File: config.mk
export PLATFORM = asap7
export DESIGN_NAME = calc2_requester
export DESIGN_NICKNAME = d
export VERILOG_FILES = /design/src/rtl/calc2_requester.sv
export SDC_FILE = /design/constraint.sdc
export NUM_CORES = 1
export LEC_CHECK = 0
export BUFFER_PORTS_ARGS = -buffer_cell BUFx2_ASAP7_75t_R
export CAP_MARGIN = 20
export CORE_ASPECT_RATIO = 1.5
export CORE_MARGIN = 1
export CORE_UTILIZATION = 52
export CORNER = WC
export CTS_CLUSTER_DIAMETER = 30
export DETAILED_ROUTE_END_ITERATION = 7
export PLACE_DENSITY = 0.82
export SETUP_SLACK_MARGIN = 50.0
export SYNTH_ARGS = -nofsm -noshare
export SYNTH_HDL_FRONTEND = slang
export SYNTH_SLANG_ARGS = --single-unit
File: constraint.sdc
# times in ps, capacitances in fF
create_clock -name c_clk -period 474 [get_ports c_clk]
set_input_delay 23.7 -clock c_clk [delete_from_list [all_inputs] [get_ports c_clk]]
set_output_delay 23.7 -clock c_clk [all_outputs]
set_load 2 [all_outputs]
File: src/rtl/calc2_requester.sv
// rtl/calc2_requester.sv - calc2 port initiator: tag allocation, two-cycle issue, in-order completion
module calc2_requester #(
    parameter int DW   = 32,
    parameter int TAGS = 4
) (
    input  logic          c_clk,
    input  logic          reset,
    input  logic          op_valid,
    output logic          op_ready,
    input  logic [3:0]    op_cmd,
    input  logic [DW-1:0] op_a,
    input  logic [DW-1:0] op_b,
    output logic [3:0]    req_cmd_out,
    output logic [DW-1:0] req_data_out,
    output logic [1:0]    req_tag_out,
    input  logic [1:0]    out_resp,
    input  logic [DW-1:0] out_data,
    input  logic [1:0]    out_tag,
    output logic          cpl_valid,
    input  logic          cpl_ready,
    output logic [1:0]    cpl_resp,
    output logic [DW-1:0] cpl_data,
    output logic [1:0]    cpl_tag,
    output logic          err_unexp
);

    typedef enum logic {IDLE, OP2} state_t;

    state_t          state, state_nx;
    logic [TAGS-1:0] free_map, done;
    logic [1:0]      slot_resp [TAGS];
    logic [DW-1:0]   slot_data [TAGS];
    logic [1:0]      fifo [TAGS];
    logic [2:0]      wr_ptr, rd_ptr;
    logic [DW-1:0]   op_b_q;

    logic [1:0]      alloc_tag, head;
    logic            accept, pop, capture, fifo_empty;
    logic [TAGS-1:0] alloc_mask, pop_mask, cap_mask;
    logic [3:0]      cmd_nx;
    logic [DW-1:0]   data_nx;
    logic [1:0]      tag_nx;

    // Descending scan so the lowest free tag wins
    always_comb begin
        alloc_tag = 2'd0;
        for (int i = TAGS - 1; i >= 0; i--) begin
            if (free_map[i]) alloc_tag = 2'(i);
        end
    end

    assign fifo_empty = (wr_ptr == rd_ptr);
    assign head       = fifo[rd_ptr[1:0]];
    assign op_ready   = reset && (state == IDLE) && (|free_map);
    assign accept     = op_valid && op_ready;
    assign cpl_valid  = !fifo_empty && done[head];
    assign pop        = cpl_valid && cpl_ready;
    assign capture    = (out_resp != 2'd0) && !free_map[out_tag] && !done[out_tag];
    assign cpl_resp   = slot_resp[head];
    assign cpl_data   = slot_data[head];
    assign cpl_tag    = head;

    always_comb begin
        alloc_mask = '0;
        pop_mask   = '0;
        cap_mask   = '0;
        if (accept)  alloc_mask[alloc_tag] = 1'b1;
        if (pop)     pop_mask[head]        = 1'b1;
        if (capture) cap_mask[out_tag]     = 1'b1;
    end

    always_comb begin
        state_nx = state;
        cmd_nx   = 4'd0;
        data_nx  = '0;
        tag_nx   = 2'd0;
        case (state)
            IDLE: begin
                if (accept) begin
                    cmd_nx   = op_cmd;
                    data_nx  = op_a;
                    tag_nx   = alloc_tag;
                    state_nx = OP2;
                end
            end
            OP2: begin
                data_nx  = op_b_q;
                state_nx = IDLE;
            end
            default: state_nx = IDLE;
        endcase
    end

    always_ff @(posedge c_clk or negedge reset) begin
        if (!reset) begin
            state        <= IDLE;
            req_cmd_out  <= 4'd0;
            req_data_out <= '0;
            req_tag_out  <= 2'd0;
            op_b_q       <= '0;
        end else begin
            state        <= state_nx;
            req_cmd_out  <= cmd_nx;
            req_data_out <= data_nx;
            req_tag_out  <= tag_nx;
            if (accept) op_b_q <= op_b;
        end
    end

    // A tag freed by a pop is merged in after allocation, so it cannot be reused this cycle
    always_ff @(posedge c_clk or negedge reset) begin
        if (!reset) begin
            free_map  <= '1;
            done      <= '0;
            wr_ptr    <= 3'd0;
            rd_ptr    <= 3'd0;
            err_unexp <= 1'b0;
            for (int i = 0; i < TAGS; i++) begin
                slot_resp[i] <= 2'd0;
                slot_data[i] <= '0;
                fifo[i]      <= 2'd0;
            end
        end else begin
            free_map  <= (free_map & ~alloc_mask) | pop_mask;
            done      <= (done | cap_mask) & ~pop_mask;
            err_unexp <= (out_resp != 2'd0) && !capture;
            if (accept) begin
                fifo[wr_ptr[1:0]] <= alloc_tag;
                wr_ptr            <= wr_ptr + 3'd1;
            end
            if (pop) rd_ptr <= rd_ptr + 3'd1;
            if (capture) begin
                slot_resp[out_tag] <= out_resp;
                slot_data[out_tag] <= out_data;
            end
        end
    end

endmodule

==> flow_summary.ini, run 1 <==
[floorplan]
dieArea_um2 = 383.8
core_um2 = 304.1
start_util_pct = 52.69
rows = 79
die_y_um = 23.50
ios = 185
die_w_um = 16.33

[pwr]
p_per_area_mw_per_mm2 = 11800
ir_drop_mv = 6.978
p_switching_mw = 1.014
p_sw_share_pct = 36.74
power_mw = 2.761
p_leak_nw = 2477
pwr-share-seq_pct = 32.2
p_int_mw = 1.744
p_comb_share_pct = 56.9
clkPwrFrac_pct = 10.9

[worst_setup_path]
critPathCaptureType = primary output
path_max_fanout = 18
required_ps = 450
cp-start-kind = register
worstPathArrival_ps = 570
r2r_start = rd_ptr[1]
worstSetupPathType = reg -> out
startpoint = rd_ptr[1]
rr_worst_depth = 9

[yosys]
synth.avg_cell_area_um2 = 0.1525
synth_top_area_share_pct = 54.41
yosys_most_used_dff = DFFASRHQNx1
ys_warn_count = 1
ys_types = 28
syn_inst = 1051
ys_seq_elements = 230
yosysTopAreaCell = DFFASRHQNx1
ys_seq_area_share_pct = 54.41
synth_area_um2 = 160.2
synth.area.top_cells = DFFASRHQNx1, AO21x1, NOR2x1
ys_async_sr_fraction_pct = 100.0

[clock_network]
cts_root_buffer = BUFx8
cts_tree = built
clkSlewWorstSetupHoldPaths_ps = 26
cts_buffers = 13
htreeDepth = 1
clock_latency_ps = 115
cts_sinks = 230
cts_buffer_depth = 3

[timing]
tightest_slew_ps = 263.3
min_period_ps = 594.1
rsz0062_at_grt = yes
drv_slew = 0
setup_viol = 102
fin_crit_sh_pct = 125.3
worst_slack_ps = -120.1
finClkSkew_ps = 11.60
relSlewSlack_pct = 17.71
fmax_mhz = 1683
setup-tns-final_ps = -4900
hold_viol = 0

[flow_run]
drv_cap = 0

[route]
via_count = 13363
firstDrtPassIters = 4
wl_m3_mm = 2.429
dr.first_iter.drc_count = 385
route.m4.wl_um = 628
ant_nets = 0
routedWlPerCell_um = 2.202
drt_wl_total_mm = 4.430
routed_via_density = 6.642
route.detailed.drc = 0
wl_m2_mm = 1.267

[place]
gp_congestion = 0.5709
io_buffers = 184
detailed_place_hpwl_mm = 2.287
dp.cells = 1601
placed_area_um2 = 187.8

[status]
violations = negative setup slack
status = finished, violations left

[final_layout]
diodes = 0
utilization_pct = 76.93
area_growth_pct = 45.99
fill_cells = 1103
final_layout_size_suffix_gt1_share_pct = 48.22
fin_nets = 1956
finalNonFillerCells = 2012
final_area_um2 = 233.9

[hold_path]
min_path_cells = 4
hold_path.class = in -> reg
min_from = out_data[29]

[grt]
grtUsageTotal_pct = 13.35
grt_pass1_wl_mm = 6.629
first_global_vias = 12545
overflow = 0
grt_max_degree = 85
==> registers in the layout, indices dropped and copies added, names as in the netlist, 4 cells and up <==
name / flops
done: 4
req_cmd_out: 4
slot_data: 128
free_map: 4
req_data_out: 32
op_b_q: 32
fifo: 8
slot_resp: 8
==> layer usage <==
layer	global-route usage, %	share of wire, %
M2	27.62	29
M3	30.52	55
M4	4.026	14
M5	2.597	2.4
M6	0	0
M7	0	0
==> path summary, 6_finish.rpt <==
| check | end | slack (ps) |
|---|---|---|
| worst max-delay path | cpl_data[24] | -120 |
| worst min-delay path | slot_data[61] | 3 |
| max in group asynchronous | op_b_q[10] | 192 |
| worst max register to register | rd_ptr[1] | -40 |
| worst min register to register | fifo[0] | 103 |
| min in group asynchronous | slot_data[73] | 20 |
==> cells in the final DEF, fill, tap and decap left out, types with 3 or more instances in the layout <==
cell and instances:
BUFx3 49, BUFx8 5, BUFx10 3, TIEHIx1 230, NAND2x1 56, AO21x1 176
OR3x1 4, NAND2x2 55, INVx1 84, AND3x1 9, AOI211x1 3, DFFASRHQNx1 230
NOR2x2 20, AOI21x1 40, BUFx6f 26, XNOR2x2 4, OA21x2 73, AND2x2 39
BUFx2 503, INVx6 3, XOR2x2 5, NOR3x1 3, NOR2x1 121, BUFx16f 10
BUFx12f 38, OA211x2 40, OR2x2 3
==> power by group through the flow <==
stage	logic (mW)	registers, mW	clock network, mW
final	1.57	0.890	0.301
after global routing	1.63	0.899	0.314
after CTS	1.48	0.875	0.301
after detailed placement	1.27	0.868	0
after global placement	1.25	0.864	0
after floorplan	1.03	0.855	0
==> kinds of logic (layout without fill, tap and decap cells) <==
kind of cell / Yosys count / in the layout / share of synthesized area (%)
AOI/OAI and AO/OA: 335 / 335 / 20.77
xor gates and xnor gates: 9 / 9 / 0.9008
buffers and inverters: 158 / 732 / 6.269
DFF: 230 / 230 / 54.41
other: 1 / 230 / 0.02730
and+or+nand+nor: 318 / 318 / 17.62
==> worst max-delay path: stages, from the launching register on <==
cell         delay [ps]
DFFASRHQNx1          98
BUFx3                42
NAND2x1              18
OA211x2              49
NOR2x2               26
INVx5                33
BUFx12f              39
NAND2x1              19
OA211x2              55
AO21x1               35
BUFx3                30
==> synth_stat cells, types with 5 or more instances <==
cell         count
NOR2x1         140
INVx1           85
OR3x1            6
AO21x1         176
OA21x2          73
BUFx2           46
BUFx3           14
AND3x1          11
OA211x2         40
DFFASRHQNx1    230
AND2x2          39
NAND2x1        111
XOR2x2           5
AOI21x1         40
==> metrics by stage <==
step / setup slack (ps) / hold WS [ps]
floorplan: 18.41 / -19.14
global placement: -3.682 / 34.42
detailed placement: -12.30 / 34.81
CTS: -118.3 / 0.06603
global route: -135.5 / -0.09744
finish: -120.1 / 3.423
==> layout make-up <==
cell class / instances / area (um2) / area share (%)
repair buffers: 622 / 55.71 / 23.82
multi-input cells: 662 / 67.56 / 28.88
clock buffers: 17 / 4.257 / 1.820
flip-flops and latches: 230 / 87.19 / 37.27
clock inverters: 4 / 0.3937 / 0.1683
repair inverters: 1 / 0.08748 / 0.03740
tie cells: 230 / 10.06 / 4.301
well taps: 158 / 4.607 / 1.970
inverters: 88 / 4.053 / 1.733
==> what timing repair did <==
| action | in CTS | in global routing |
|---|---|---|
| gates cloned | 25 | 5 |
| pin swaps | 27 | 21 |
| resized for setup | 198 | 50 |
| hold buffers | 302 | 3 |
| setup endpoints to repair | 210 | 213 |
| hold endpoints to repair | 235 | 5 |
| setup buffers | 36 | 19 |
Power figures use the tool's default switching activity.
==> inputs of run 2 (changes only) <==
--- a/constraint.sdc
+++ b/constraint.sdc
@@ -3,3 +3,3 @@
 set_input_delay 23.7 -clock c_clk [delete_from_list [all_inputs] [get_ports c_clk]]
 set_output_delay 23.7 -clock c_clk [all_outputs]
-set_load 2 [all_outputs]
+set_load 10 [all_outputs]
==> flow_summary.ini, run 2 (same netlist as run 1, synthesis figures left out) <==
[clock_network]
cts_buffer_depth = 3
cts_sinks = 230
cts_buffers = 14
cts_root_buffer = BUFx8
clkSlewWorstSetupHoldPaths_ps = 23
cts_tree = built
htreeDepth = 1
clock_latency_ps = 116

[floorplan]
die_y_um = 23.50
die_w_um = 16.33
start_util_pct = 52.69
rows = 79
dieArea_um2 = 383.8
ios = 185
core_um2 = 304.1

[timing]
rsz0062_at_grt = yes
finClkSkew_ps = 9.150
min_period_ps = 604.8
worst_slack_ps = -130.8
drv_slew = 0
tightest_slew_ps = 296.5
setup_viol = 89
fmax_mhz = 1654
hold_viol = 0
relSlewSlack_pct = 7.359
fin_crit_sh_pct = 127.6

[hold_path]
min_from = out_data[30]
min_path_cells = 4
hold_path.class = in -> reg

[pwr]
p_leak_nw = 2715
power_mw = 3.390
p_per_area_mw_per_mm2 = 13880
ir_drop_mv = 9.390

[worst_setup_path]
cp_slowest_cell = DFFASRHQNx1
max_stage_delay_ps = 120
rr_worst_depth = 10
startpoint = rd_ptr[1]
worstSetupPathType = reg -> out
critPathCaptureType = primary output
path_max_fanout = 20
crit_cells = 9
crit_buf_inv = 3
crit_path_cell_trace = NAND2x1 -> OA211x2 -> NOR2x2 -> INVx5 -> BUFx12f -> NAND2x1 -> OA211x2 -> AO21x2 -> BUFx6f
r2r_start = rd_ptr[0]
required_ps = 450
worstPathArrival_ps = 581
cp-start-kind = register
cp_top_family = compound AO/OA/AOI/OAI gates

[route]
route.m4.wl_um = 649
dr.first_iter.drc_count = 263
routedWlPerCell_um = 2.346
drt_wl_total_mm = 4.778
ant_nets = 0
routed_via_density = 6.820
wl_m2_mm = 1.311
route.detailed.drc = 0
via_count = 13892
wl_m3_mm = 2.653
firstDrtPassIters = 4

[place]
io_buffers = 184
dp.cells = 1611
gp_congestion = 0.5608
detailed_place_hpwl_mm = 2.269
placed_area_um2 = 192.4

[grt]
overflow = 0
first_global_vias = 12585
grt_pass1_wl_mm = 6.623
grtUsageTotal_pct = 13.23
grt_max_degree = 95

[final_layout]
final_cell_mix = BUFx2, DFFASRHQNx1, TIEHIx1, AO21x1, NOR2x1
final_common_cell = BUFx2
largest_register = slot_data
area_growth_pct = 52.46
largest_reg_flops = 128
top_regs = slot_data: 128 flops, op_b_q: 32 flops, req_data_out: 32 flops
finalNonFillerCells = 2037
diodes = 0
final_area_um2 = 244.3
fin_nets = 1979
final_layout_size_suffix_gt1_share_pct = 53.22

[status]
status = finished, violations left
violations = negative setup slack

[flow_run]
drv_cap = 0
run 2: cell count changes in the layout (fill, tap and decap cells not counted), moves of 10 or more:
cell / before / now
AO21x1: 176 / 142
AO21x2: 0 / 34
BUFx6f: 26 / 60
NOR2x1: 121 / 93
NOR2x2: 20 / 48
BUFx3: 49 / 25
NAND2x1: 56 / 39
NAND2x2: 55 / 72
BUFx12f: 38 / 48
run 2: cell type report:
| type | count | area, um2 |
|---|---|---|
| sequential | 230 | 87.19 |
| multi-input combinational | 662 | 71.00 |
| timing repair buffer | 643 | 61.63 |
| fill | 1007 | 59.79 |
| tie | 230 | 10.06 |
| clock buffer | 20 | 5.205 |
| tap | 158 | 4.607 |
| inverter | 88 | 4.010 |
| clock inverter | 4 | 0.3791 |
| timing repair inverter | 2 | 0.2041 |
run 2: stage by stage:
step / setup TNS, ps / hold WS, ps / setup WS (ps) / utilization, %
final: -4798 / 2.341 / -130.8 / 80.34
after global routing: -5692 / 0.5970 / -141.8 / 80.34
after CTS: -4041 / 0.004038 / -120.9 / 76.78
after detailed placement: -542.7 / 34.27 / -22.28 / 63.26
after global placement: -291.2 / 33.98 / -12.11 / 63.26
after floorplan: 0 / -19.14 / 6.937 / -
run 2: power by group:
part           internal, mW  switching, mW  leakage [nW]
Combinational          1.03           1.12          2040
Sequential            0.713          0.191           555
Clock                 0.182          0.158           117
run 2: final timing paths:
| check | slack, ps | endpoint |
|---|---|---|
| max | -131 | cpl_data[28] |
| min | 2 | slot_data[94] |
| max reg2reg | -37 | rd_ptr[1] |
| min reg2reg | 104 | fifo[0] |
| max in group asynchronous | 192 | rd_ptr[0] |
| min in group asynchronous | 9 | req_cmd_out[2] |
run 2: repair_timing:
item,CTS,global route
endpoints found under the hold margin,238,5
cloned,18,18
gates resized for setup,227,132
hold buffers,308,4
pin swaps,11,43
setup buffers,31,23
setup endpoints to repair,168,234
run 2: per-layer routing:
layer,vias to the layer above,GRT usage (%),part of all wire (%)
M1,4815,-,-
M2,7570,27.65,27
M3,1342,30.04,56
M4,165,3.810,14
M5,0,2.774,3.4
M6,0,0,0
M7,-,0,0
run 2: worst min-delay path: cells and delay by family:
kind,cells,cell delay (ps)
buf+inv,3,84
compound gates,1,36
==> inputs of run 3 (changes only) <==
==> constraint.sdc (replaced) <==
# times in ps, capacitances in fF
create_clock -name c_clk -period 474 [get_ports c_clk]
set_input_delay 47.4 -clock c_clk [delete_from_list [all_inputs] [get_ports c_clk]]
set_output_delay 47.4 -clock c_clk [all_outputs]
set_load 10 [all_outputs]
==> flow_summary.ini, run 3 (same netlist as run 1, synthesis figures left out) <==
[status]
status = finished, violations left
violations = negative setup slack

[place]
detailed_place_hpwl_mm = 2.338
gp_congestion = 0.5750
io_buffers = 184

[hold_path]
hold_path.class = in -> reg
min_from = out_resp[1]

[worst_setup_path]
startpoint = rd_ptr[1]
path_max_fanout = 7
critPathCaptureType = primary output
crit_buf_inv = 3
cpMostUsedCell = OA211x2
r2r_start = rd_ptr[1]
cp_top_family = compound AO/OA/AOI/OAI gates
worstSetupPathType = reg -> out
cp-start-kind = register
reg2reg_setup_slack_ps = -26
cp_slowest_cell = DFFASRHQNx1
crit_path_cell_trace = NAND2x1 -> OA211x2 -> NOR2x2 -> INVx4 -> BUFx12f -> NAND2x2 -> OA211x2 -> AO21x2 -> BUFx6f
required_ps = 427
worstPathArrival_ps = 584
max_stage_delay_ps = 124

[timing]
tightest_slew_ps = 254.3
hold_slack_ps = 6.245
fin_crit_sh_pct = 133.2
worst_slack_ps = -157.3
rsz0062_at_grt = yes
relSlewSlack_pct = 20.54
fmax_mhz = 1584
setup_viol = 114
drv_slew = 0
min_period_ps = 631.3
finClkSkew_ps = 10.36
hold_viol = 0

[route]
routedWlPerCell_um = 2.249
via_count = 12936
route.detailed.drc = 0
ant_nets = 0
dr.first_iter.drc_count = 345
firstDrtPassIters = 4
drt_wl_total_mm = 4.338
routed_via_density = 6.706

[pwr]
ir_drop_mv = 9.424
p_leak_nw = 2548
p_per_area_mw_per_mm2 = 14120
power_mw = 3.325

[clock_network]
cts_tree = built
cts_buffer_depth = 3
htreeDepth = 1
clock_latency_ps = 117
cts_root_buffer = BUFx8
cts_buffers = 14
cts_sinks = 230
clkSlewWorstSetupHoldPaths_ps = 24

[grt]
grt_max_degree = 68
grt_pass1_wl_mm = 6.283
overflow = 0
grtUsageTotal_pct = 12.55
grt.busiest_layer = M3
grt_use_m3_pct = 28.39
first_global_vias = 11850
globalRoutem2Util_pct = 26.48
grt.m4_usage_pct = 3.542

[final_layout]
area_growth_pct = 46.90
largest_register = slot_data
fin_nets = 1872
utilization_pct = 77.41
top_regs = slot_data: 128 flops, op_b_q: 32 flops, req_data_out: 32 flops
diodes = 0
final_cell_mix = BUFx2, DFFASRHQNx1, TIEHIx1, AO21x1
final_layout_size_suffix_gt1_share_pct = 51.10
largest_reg_flops = 128
final_common_cell = BUFx2

[floorplan]
die_y_um = 23.50
core_um2 = 304.1
start_util_pct = 52.69
dieArea_um2 = 383.8
die_w_um = 16.33
rows = 79
ios = 185

[flow_run]
drv_cap = 0
-- run 3: worst paths after layout --
path | endpoint | depth (start not counted)
min reg2reg | slot_data[74] | 2
max in group asynchronous | op_b_q[17] | 4
max reg2reg | done[2] | 8
min in group asynchronous | slot_resp[5] | 3
min | slot_resp[1] | 3
max | cpl_data[1] | 9
-- run 3: final cells by class --
class	count	area, um2
Fill cell	1125	68.70
Tap cell	158	4.607
Tie cell	230	10.06
Timing Repair inverter	3	0.2770
Timing Repair Buffer	535	51.80
Multi-Input combinational cell	662	71.78
Sequential cell	230	87.19
Clock buffer	19	5.059
Clock inverter	4	0.5978
Inverter	88	4.010
-- run 3: where the power goes --
group / leakage, nW / internal, mW / switching (mW)
Combinational: 1880 / 0.976 / 1.10
Sequential: 555 / 0.713 / 0.195
Clock: 116 / 0.179 / 0.161
-- run 3: worst register-to-register path, stage by stage, from the launching register on --
cell and delay (ps):
DFFASRHQNx1 118, NAND2x1 22, OA211x2 67, NOR2x2 40, BUFx6f 53, AO211x2 54
BUFx3 36, OR3x1 37, OA21x2 36
-- run 3: metrics by stage --
step           cell area [um2]  TNS (ps)  cells  worst slack, ps
3_5_place_dp             193.5     -1648   1619           -46.21
4_1_cts                  227.1     -5512   1902           -156.4
2_1_floorplan            177.9    -554.8   1280           -16.76
5_1_grt                  235.4     -7324   1929           -179.9
6_report                 235.4     -5991   1929           -157.3
3_3_place_gp             193.5     -1345   1619           -37.42
-- run 3: layer usage --
metal	share of wire [%]	wire [um]
M5	2.7	115
M3	56	2429
M6	0	0
M4	13	553
M2	29	1239
M7	0	0
-- run 3: timing repair --
item	4_1_cts	5_1_grt
cloned	14	14
setup buffers	35	13
endpoints found under the setup margin	194	229
endpoints found under the hold margin	231	0
resized for setup	224	111
hold buffers	211	0
pin swaps	24	28
